===== src/rtl/spi_pkg.sv =====
// Shared definitions for the SPI memory peripheral.
//   state_t        : transaction FSM states
//   OP_READ/WRITE  : values of the op bit in the command byte
//   CMD_*          : bit positions of the command byte fields {op, x, addr}
package spi_pkg;

    typedef enum logic [1:0] {
        ST_IDLE  = 2'd0,
        ST_CMD   = 2'd1,
        ST_WRITE = 2'd2,
        ST_READ  = 2'd3
    } state_t;

    localparam logic OP_READ  = 1'b0;
    localparam logic OP_WRITE = 1'b1;

    localparam int CMD_OP_BIT   = 7;
    localparam int CMD_ADDR_LSB = 0;

endpackage


===== src/rtl/spi_sync.sv =====
// Two-flop synchronizer with edge detection for one asynchronous pin.
// Ports:
//   clk, rst  : system clock, synchronous active-high reset
//   din       : asynchronous input pin
//   sync_out  : synchronized level (2 flops after the pin)
//   rise/fall : one-cycle pulses on synchronized level changes
// RESET_VAL sets the idle level the chain assumes during reset.
module spi_sync #(
    parameter logic RESET_VAL = 1'b0
) (
    input  logic clk,
    input  logic rst,
    input  logic din,
    output logic sync_out,
    output logic rise,
    output logic fall
);

    logic meta_q, meta_d;
    logic sync_q, sync_d;
    logic prev_q, prev_d;

    always_comb begin
        meta_d = din;
        sync_d = meta_q;
        prev_d = sync_q;
    end

    always_ff @(posedge clk) begin
        if (rst) begin
            meta_q <= RESET_VAL;
            sync_q <= RESET_VAL;
            prev_q <= RESET_VAL;
        end else begin
            meta_q <= meta_d;
            sync_q <= sync_d;
            prev_q <= prev_d;
        end
    end

    assign sync_out = sync_q;
    assign rise     = sync_q & ~prev_q;
    assign fall     = ~sync_q & prev_q;

endmodule


===== src/rtl/spi_peripheral.sv =====
// SPI (mode 0) peripheral bridging a controller to a byte-wide memory.
// The first byte is a command {op, x, addr}; op=1 writes the following
// bytes to consecutive addresses, op=0 streams consecutive bytes back on
// miso. Addresses wrap at MEMORY_SIZE_IN_BYTES.
// Ports:
//   clk, rst             : system clock, synchronous active-high reset
//   sclk, cs_n, mosi     : asynchronous SPI pins from the controller
//   miso, miso_oe        : serial read data and its drive enable
//   address, data_out    : memory address and write data
//   data_in              : memory read data, valid the cycle after rd
//   rd, wr               : one-cycle memory strobes
//   active               : high while a transaction is selected
//   done                 : (SPI_PERIPHERAL_DONE_EN only) one-cycle pulse at
//                          deselect when at least one data byte completed
//   state_dbg            : current FSM state for observation
// Optional feature macro: SPI_PERIPHERAL_DONE_EN.
module spi_peripheral
    import spi_pkg::*;
#(
    parameter int MEMORY_SIZE_IN_BYTES = 64,
    localparam int AW = $clog2(MEMORY_SIZE_IN_BYTES)
) (
    input  logic          clk,
    input  logic          rst,
    input  logic          sclk,
    input  logic          cs_n,
    input  logic          mosi,
    output logic          miso,
    output logic          miso_oe,
    output logic [AW-1:0] address,
    input  logic [7:0]    data_in,
    output logic [7:0]    data_out,
    output logic          rd,
    output logic          wr,
    output logic          active,
`ifdef SPI_PERIPHERAL_DONE_EN
    output logic          done,
`endif
    output logic [1:0]    state_dbg
);

    logic sclk_s, sclk_rise, sclk_fall;
    logic cs_s, cs_rise, cs_fall;
    logic mosi_s, mosi_rise, mosi_fall;

    spi_sync #(.RESET_VAL(1'b0)) u_sync_sclk (
        .clk(clk), .rst(rst), .din(sclk),
        .sync_out(sclk_s), .rise(sclk_rise), .fall(sclk_fall)
    );
    spi_sync #(.RESET_VAL(1'b1)) u_sync_cs (
        .clk(clk), .rst(rst), .din(cs_n),
        .sync_out(cs_s), .rise(cs_rise), .fall(cs_fall)
    );
    spi_sync #(.RESET_VAL(1'b0)) u_sync_mosi (
        .clk(clk), .rst(rst), .din(mosi),
        .sync_out(mosi_s), .rise(mosi_rise), .fall(mosi_fall)
    );

    state_t        state_q, state_d;
    logic [2:0]    bit_cnt_q, bit_cnt_d;
    logic [6:0]    rx_q, rx_d;
    logic [7:0]    tx_q, tx_d;
    logic [AW-1:0] addr_q, addr_d;
    logic [7:0]    data_out_q, data_out_d;
    logic          rd_q, rd_d;
    logic          wr_q, wr_d;
    logic          load_q, load_d;
    logic          miso_q, miso_d;
    logic          miso_oe_q, miso_oe_d;
    logic          active_q, active_d;
    logic [1:0]    settle_q, settle_d;
    logic          armed_q, armed_d;
    logic [7:0]    rx_byte;
    logic          byte_end;

    // Memory strobes: rd and wr are single-cycle pulses with no back-pressure.
    // address (and data_out for wr) is valid in the same cycle as the strobe;
    // read data is expected on data_in in the cycle after rd.

    always_comb begin
        state_d    = state_q;
        bit_cnt_d  = bit_cnt_q;
        rx_d       = rx_q;
        tx_d       = tx_q;
        addr_d     = addr_q;
        data_out_d = data_out_q;
        rd_d       = 1'b0;
        wr_d       = 1'b0;
        load_d     = rd_q;
        miso_d     = miso_q;
        miso_oe_d  = miso_oe_q;
        active_d   = active_q;
        // The cs_n chain resets to "deselected", so a controller already
        // holding cs_n low would look like a falling edge right after reset.
        // Only accept a start once the settled pin has been seen high.
        settle_d   = settle_q[1] ? settle_q : settle_q + 2'd1;
        armed_d    = armed_q | (settle_q[1] & cs_s);
        rx_byte    = {rx_q, mosi_s};
        byte_end   = sclk_rise && (bit_cnt_q == 3'd0);

        if (load_q) begin
            tx_d = data_in;
        end
        // Write address advances only after wr has presented it.
        if (wr_q) begin
            addr_d = addr_q + 1'b1;
        end

        case (state_q)
            ST_IDLE: begin
                miso_d    = 1'b0;
                miso_oe_d = 1'b0;
                active_d  = 1'b0;
                if (cs_fall && armed_q) begin
                    state_d   = ST_CMD;
                    bit_cnt_d = 3'd7;
                    miso_oe_d = 1'b1;
                    active_d  = 1'b1;
                end
            end
            ST_CMD: begin
                if (sclk_rise) begin
                    rx_d      = rx_byte[6:0];
                    bit_cnt_d = bit_cnt_q - 3'd1;
                    if (byte_end) begin
                        addr_d = rx_byte[CMD_ADDR_LSB +: AW];
                        if (rx_byte[CMD_OP_BIT] == OP_WRITE) begin
                            state_d = ST_WRITE;
                        end
                        if (rx_byte[CMD_OP_BIT] == OP_READ) begin
                            state_d = ST_READ;
                            rd_d    = 1'b1;
                        end
                    end
                end
            end
            ST_WRITE: begin
                if (sclk_rise) begin
                    rx_d      = rx_byte[6:0];
                    bit_cnt_d = bit_cnt_q - 3'd1;
                    if (byte_end) begin
                        data_out_d = rx_byte;
                        wr_d       = 1'b1;
                    end
                end
            end
            ST_READ: begin
                if (sclk_fall) begin
                    miso_d = tx_q[7];
                    tx_d   = {tx_q[6:0], 1'b0};
                end
                if (sclk_rise) begin
                    bit_cnt_d = bit_cnt_q - 3'd1;
                    // Prefetch: the next byte is loaded long before the
                    // following falling edge since sclk is at most clk/8.
                    if (byte_end) begin
                        addr_d = addr_q + 1'b1;
                        rd_d   = 1'b1;
                    end
                end
            end
            default: begin
                state_d = ST_IDLE;
            end
        endcase

        // Deselect aborts from any state; an unfinished byte is dropped.
        if (cs_s && (state_q != ST_IDLE)) begin
            state_d   = ST_IDLE;
            miso_d    = 1'b0;
            miso_oe_d = 1'b0;
            active_d  = 1'b0;
        end
    end

    always_ff @(posedge clk) begin
        if (rst) begin
            state_q    <= ST_IDLE;
            bit_cnt_q  <= 3'd7;
            rx_q       <= '0;
            tx_q       <= '0;
            addr_q     <= '0;
            data_out_q <= '0;
            rd_q       <= 1'b0;
            wr_q       <= 1'b0;
            load_q     <= 1'b0;
            miso_q     <= 1'b0;
            miso_oe_q  <= 1'b0;
            active_q   <= 1'b0;
            settle_q   <= 2'd0;
            armed_q    <= 1'b0;
        end else begin
            state_q    <= state_d;
            bit_cnt_q  <= bit_cnt_d;
            rx_q       <= rx_d;
            tx_q       <= tx_d;
            addr_q     <= addr_d;
            data_out_q <= data_out_d;
            rd_q       <= rd_d;
            wr_q       <= wr_d;
            load_q     <= load_d;
            miso_q     <= miso_d;
            miso_oe_q  <= miso_oe_d;
            active_q   <= active_d;
            settle_q   <= settle_d;
            armed_q    <= armed_d;
        end
    end

`ifdef SPI_PERIPHERAL_DONE_EN
    logic data_byte_done;
    logic seen_q, seen_d;
    logic done_q, done_d;

    always_comb begin
        data_byte_done = byte_end && ((state_q == ST_WRITE) || (state_q == ST_READ));
        seen_d         = seen_q | data_byte_done;
        done_d         = 1'b0;
        if (cs_s && (state_q != ST_IDLE)) begin
            done_d = seen_q | data_byte_done;
            seen_d = 1'b0;
        end
    end

    always_ff @(posedge clk) begin
        if (rst) begin
            seen_q <= 1'b0;
            done_q <= 1'b0;
        end else begin
            seen_q <= seen_d;
            done_q <= done_d;
        end
    end

    assign done = done_q;
`endif

    logic unused_bits;
    assign unused_bits = ^{sclk_s, cs_rise, mosi_rise, mosi_fall, rx_byte};

    assign miso      = miso_q;
    assign miso_oe   = miso_oe_q;
    assign address   = addr_q;
    assign data_out  = data_out_q;
    assign rd        = rd_q;
    assign wr        = wr_q;
    assign active    = active_q;
    assign state_dbg = state_q;

endmodule


===== config.mk =====
export PLATFORM = asap7
export DESIGN_NAME = spi_peripheral
export DESIGN_NICKNAME = d
export VERILOG_FILES = /design/src/rtl/spi_pkg.sv /design/src/rtl/spi_sync.sv /design/src/rtl/spi_peripheral.sv
export SDC_FILE = /design/constraint.sdc
export NUM_CORES = 1
export LEC_CHECK = 0
export BUFFER_PORTS_ARGS = -buffer_cell BUFx4_ASAP7_75t_R
export CAP_MARGIN = 25
export CORE_UTILIZATION = 47
export CORNER = WC
export CTS_BUF_LIST = BUFx4_ASAP7_75t_R BUFx8_ASAP7_75t_R BUFx16f_ASAP7_75t_R
export DETAILED_ROUTE_END_ITERATION = 16
export PLACE_DENSITY = 0.71
export REMOVE_ABC_BUFFERS = 1
export SLEW_MARGIN = 5
export SYNTH_ARGS = -nofsm -noshare
export SYNTH_HDL_FRONTEND = slang
export SYNTH_HIERARCHICAL = 1
export SYNTH_MINIMUM_KEEP_SIZE = 0
export SYNTH_SLANG_ARGS = --single-unit

===== constraint.sdc =====
# times in ps, capacitances in fF
create_clock -name clk -period 375 [get_ports clk]
set_clock_uncertainty 5 [all_clocks]
set_input_delay 56.25 -clock clk [delete_from_list [all_inputs] [get_ports clk]]
set_output_delay 56.25 -clock clk [all_outputs]
set_load 2 [all_outputs]

==> results of run 1 <==
==> metrics by stage <==
| stage | cells | util | power, W | hold slack (ps) | TNS, ps |
|---|---|---|---|---|---|
| CTS | 369 | 0.543 | 0.000206 | 3.88 | -294 |
| global route | 373 | 0.549 | 0.000210 | 1.58 | -370 |
| finish | 373 | 0.549 | 0.000205 | 5.04 | -236 |
| detailed placement | 360 | 0.530 | 0.000147 | 63.9 | -240 |
| global placement | 360 | 0.530 | 0.000147 | 63.1 | -172 |
| floorplan | 245 | - | 0.000141 | 42.6 | -671 |
==> layer usage <==
layer / GRT usage / wire (µm) / vias up
M1: - / - / 952
M2: 0.137 / 223 / 1217
M3: 0.121 / 260 / 103
M4: 0.0244 / 46 / 20
M5: 0.0198 / 18 / 0
M6: 0 / 0 / 0
M7: 0 / 0 / -
==> worst max-delay path by stage <==
stage | end | slack, ps | depth (start not counted)
final | address[3] | -31 | 7
after floorplan | data_out[0] | -79 | 7
after global routing | address[4] | -40 | 8
after detailed placement | address[3] | -33 | 7
after global placement | address[3] | -28 | 7
after CTS | address[3] | -38 | 7
==> critical path, stage by stage (launching register included) <==
cell	delay, ps
DFFHQNx1	105
INVx5	17
AND2x4	29
AND4x2	71
OA211x2	50
XNOR2x2	52
AO221x1	45
AND2x2	30
==> sequential cells by signal, summed over array words and instances (netlist names) <==
name / count
data_out: 8
tx_q: 8
rx_q: 7
address: 6
bit_cnt_q: 3
settle_q: 2
state_dbg: 2
active: 1
armed_q: 1
load_q: 1
miso: 1
rd: 1
u_sync_cs/meta_q: 1
u_sync_cs/prev_q: 1
u_sync_cs/sync_out: 1
u_sync_mosi/meta_q: 1
u_sync_mosi/sync_out: 1
u_sync_sclk/meta_q: 1
u_sync_sclk/prev_q: 1
u_sync_sclk/sync_out: 1
wr: 1
==> final cells by class <==
type | count | area (µm²)
multi-input cells | 152 | 16.6
fillers | 383 | 33.9
clock inverters | 2 | 0.160
inverters | 43 | 2.11
repair buffers | 56 | 5.31
well taps | 64 | 1.87
flip-flops and latches | 50 | 14.6
clock buffers | 6 | 0.612
==> report_power, final <==
group	switching, W	internal [W]
combinational	0.00000542	0.00000703
sequential	0.00000191	0.000126
clock	0.0000392	0.0000246
total	0.0000465	0.000158
==> timing repair <==
action                                  4_1_cts  5_1_grt
pin swaps                                     2        4
resized for setup                             3        3
setup buffers                                 1        4
endpoints found under the setup margin       17       17
==> impl_results.md, run 1 <==
* Global Route Usage Sum at 0.0617
* H-tree Lvls at 2
* RR Endpoint: address[3]
* Avg Cell Area, Syn at 0.130 µm²
* First-pass GRT wire length at 919 µm
* Setup crit start: u_sync_sclk/sync_out
* # diodes at 0
* Commonest non-fill, non-tap cells in the layout: DFFHQNx1 (49), BUFx4 (39), INVx1 (37)
* Crit path DAT at about 480 ps
* # setup viols final at 14
* Fin worst setup slack at -30.8 ps
* Clock sinks at 50
* Final instance area at 41.2 µm²
* Critical Path End Type: flop
* Hold EP: u_sync_mosi/meta_q
* Post-DP Area at ~40 µm²
* HP Class: in2reg
* RSZ-0062 raised after global routing: true
* Die area at roughly 120 µm²
* Status: finished with violations
* Clock Latency Late Sink at 83 ps
* Most common cell after layout, fill and taps aside: DFFHQNx1
* Nets@finish at 321
* Total CTS buffers at 5
* Drt pass-1 iters at 2
* I/O Buffers at 33
* Critical Path Start Type: flop
* VDD IR max at 1620 µV
* Setup CP Type: reg2reg
* Post-route ant nets at 0
* Die Y at 10.7 µm
* HP Start: mosi
* CP required at between 400 and 500 ps
* Slew Viols, Final at 0
* Vias at 2292
* FMAX at 2460 MHz
* Worst r2r path cells at 7
* # rows at 32
* R2R setup slack at -31 ps
* Tcrit/Tclk final at 1.08
* HPWL after detailed placement at 403 µm
* Area grow syn2layout at 14.8%
* # DRC at 0
* Placement Setup Slack at -33.0 ps
* CTS tree: built
* Power Density at 4980 nW/µm²
* Max Cap Viol at 0
* Post-Synthesis Cell Area at 35.9 µm²
* RePlAce Congestion at 0.551
* Max Root-Sink Buffers at 2
* Largest net degree at the start of global routing at 26
* Hold_buf cts at 0
* Ratio of cells with drive above 1 in the final layout at 0.437
* I/O pin total at 34
* Worst Max-Slew Pin Slew at just under 200 ps
* Initial detailed-routing violation count at 43
* Reg clk slew, reported paths at 41 ps
* Synth warn at 35
* R2R Path Start: u_sync_sclk/sync_out
* Total wire length at 548 µm
* LEAKAGE at about 600 nW
* Hold depth at 2
* Final min period at 406 ps
* Failing checks: setup timing
* Core ar. at 75.1 µm²
* Vias per cell at 6.14
* Worst slew margin at 0.395
* Vias in the first global route at 2211
* Wire length per cell at around 1.5 µm
* Mapped Cells at 276
* Chip width at 10.7 µm
* Congestion Overflow GR at 0
* Hold Vio Cnt, Final at 0
* Crit-path max FO at 7
* Root Buffer Master: BUFx4
* Initial Utilization at 0.478
No activity file was read; power rests on OpenSTA's default activity.
==> run 2: changes to the inputs <==
--- a/constraint.sdc
+++ b/constraint.sdc
@@ -5,2 +5,2 @@
 set_output_delay 56.25 -clock clk [all_outputs]
-set_load 2 [all_outputs]
+set_load 10 [all_outputs]
==> run 2 against run 1 <==
Sequential cell count is the same. Clock power is essentially flat. Largest cell class unchanged. The flow still finishes with violations (setup timing). Worst setup slack lost 0.33 ps. Core utilization grew 0.19 points. Combinational power grew 4%. Non-clock buffer count grew 2. Largest power group unchanged. Via count shrank 0.35%.
==> impl_results.md, run 2 (synthesized netlist as in run 1, its figures left out) <==
* Status: finished with violations
* Failing checks: setup timing
* Sw frac at 0.228
* Register area at 14.6 µm²
* Reg clk slew, reported paths at 41 ps
* Max Cap Viol at 0
* Vias in the first global route at roughly 2200
* Part of the power in registers at 0.625
* Largest net degree at the start of global routing at 26
* Ratio of cells with drive above 1 in the final layout at 0.441
* Die area at 115 µm²
* Total CTS buffers at 5
* R2R setup slack at -31 ps
* # rows at 32
* Most common cell after layout, fill and taps aside: DFFHQNx1
* Final non-filler cell total at 375
* Vias at approximately 2300
* Commonest non-fill, non-tap cells in the layout: DFFHQNx1 (49), BUFx4 (39), INVx1 (37)
* Power Total at 0.000206 W
* Clock power share at 0.310
* Drt pass-1 iters at 2
* Post-DP Area at 39.8 µm²
* Setup CP Type: reg2reg
* RePlAce Congestion at around 0.55
* Initial detailed-routing violation count at 47
* Post-route ant nets at 0
* Multi-input logic area at approximately 17 µm²
* Congestion Overflow GR at 0
* Max Root-Sink Buffers at 2
* LEAKAGE at 619 nW
* CP required at between 400 and 500 ps
* Slew Viols, Final at 0
* # DRC at 0
* Sw power at 0.0000469 W
* Critical Path Start Type: flop
* Final instance area at 41.4 µm²
* Crit-path max FO at 7
* Wire length per cell at 1.46 µm
* Combinational share of power at 0.065
* Chip width at 10.7 µm
* Hold Vio Cnt, Final at 0
* RSZ-0062 raised after global routing: true
* # diodes at 0
* # setup viols final at 14
* Initial Utilization at 0.478
* Clock sinks at 50
* Core ar. at 75.1 µm²
* CTS tree: built
* Internal Pwr Total at 0.000158 W
* Root Buffer Master: BUFx4
* Global Route Usage Sum at 0.0617
* Cells after DPL at 360
* H-tree Lvls at 2
* Filler instances at between 300 and 400
* HP Class: in2reg
* Clock Latency Late Sink at between 80 and 90 ps
* Worst slew margin at 0.395
* Area grow syn2layout at 15.2%
* Power Density at a little under 5000 nW/µm²
* Die Y at 10.7 µm
* I/O pin total at 34
* Fin worst setup slack at -31.1 ps
* Tcrit/Tclk final at 1.08
* Worst Max-Slew Pin Slew at slightly below 200 ps
* Crit path DAT at 483 ps
* Final min period at 406 ps
* I/O Buffers at 33
* Vias per cell at slightly above 6
* HPWL after detailed placement at 403 µm
* Critical Path End Type: flop
* First-pass GRT wire length at 919 µm
* VDD IR max at 1620 µV
* Placement Setup Slack at -33.0 ps
* FMAX at 2460 MHz
* Total wire length at 546 µm
* Nets@finish at 323
* Hold_buf cts at 0
run 2: critical path: stages (launching register included):
cell and delay (ps):
DFFHQNx1 105, INVx5 17, AND2x4 29, AND4x2 70, OA211x2 50, XNOR2x2 52
AO221x1 45, AND2x2 30
run 2: layout make-up:
| class | count | area share |
|---|---|---|
| multi-input combinational | 152 | 0.400 |
| sequential | 50 | 0.353 |
| timing repair buffer | 58 | 0.132 |
| inverter | 43 | 0.0511 |
| tap | 64 | 0.0451 |
| clock buffer | 6 | 0.0148 |
| clock inverter | 2 | 0.00388 |
run 2: repair_timing:
item | 4_1_cts | 5_1_grt
pin swaps | 2 | 4
setup endpoints to repair | 18 | 18
gates resized for setup | 4 | 2
hold endpoints to repair | 0 | 0
setup buffers | 1 | 6
run 2: power groups by stage:
stage                 logic, W  registers [W]  clock network (W)
finish               0.0000134       0.000128          0.0000638
global route         0.0000141       0.000128          0.0000680
CTS                  0.0000133       0.000128          0.0000647
detailed placement   0.0000133       0.000134                  0
global placement     0.0000132       0.000134                  0
floorplan           0.00000744       0.000134                  0
run 2: per-layer routing:
metal  wire length (µm)  global-route usage  vias to the layer above  share of wire
M1                    -                   -                      956              -
M2                  222               0.137                     1214           0.41
M3                  259               0.121                       94           0.47
M4                   46              0.0244                       20          0.084
M5                   18              0.0198                        0          0.033
M6                    0                   0                        0              0
M7                    0                   0                        -              0
run 2: path summary, 6_finish.rpt:
kind | from | to | depth (start not counted)
worst min register to register | u_sync_cs/meta_q | u_sync_cs/sync_out | 1
worst max-delay path | u_sync_sclk/sync_out | address[3] | 7
worst max register to register | u_sync_sclk/sync_out | address[3] | 7
worst min-delay path | mosi | u_sync_mosi/meta_q | 2
run 2: metrics by stage:
stage | TNS [ps] | hold slack (ps) | utilization
final | -235 | 5.00 | 0.551
after global routing | -369 | 1.58 | 0.551
after CTS | -291 | 3.88 | 0.543
after detailed placement | -240 | 63.9 | 0.530
after global placement | -172 | 63.1 | 0.530
after floorplan | -865 | 42.6 | -
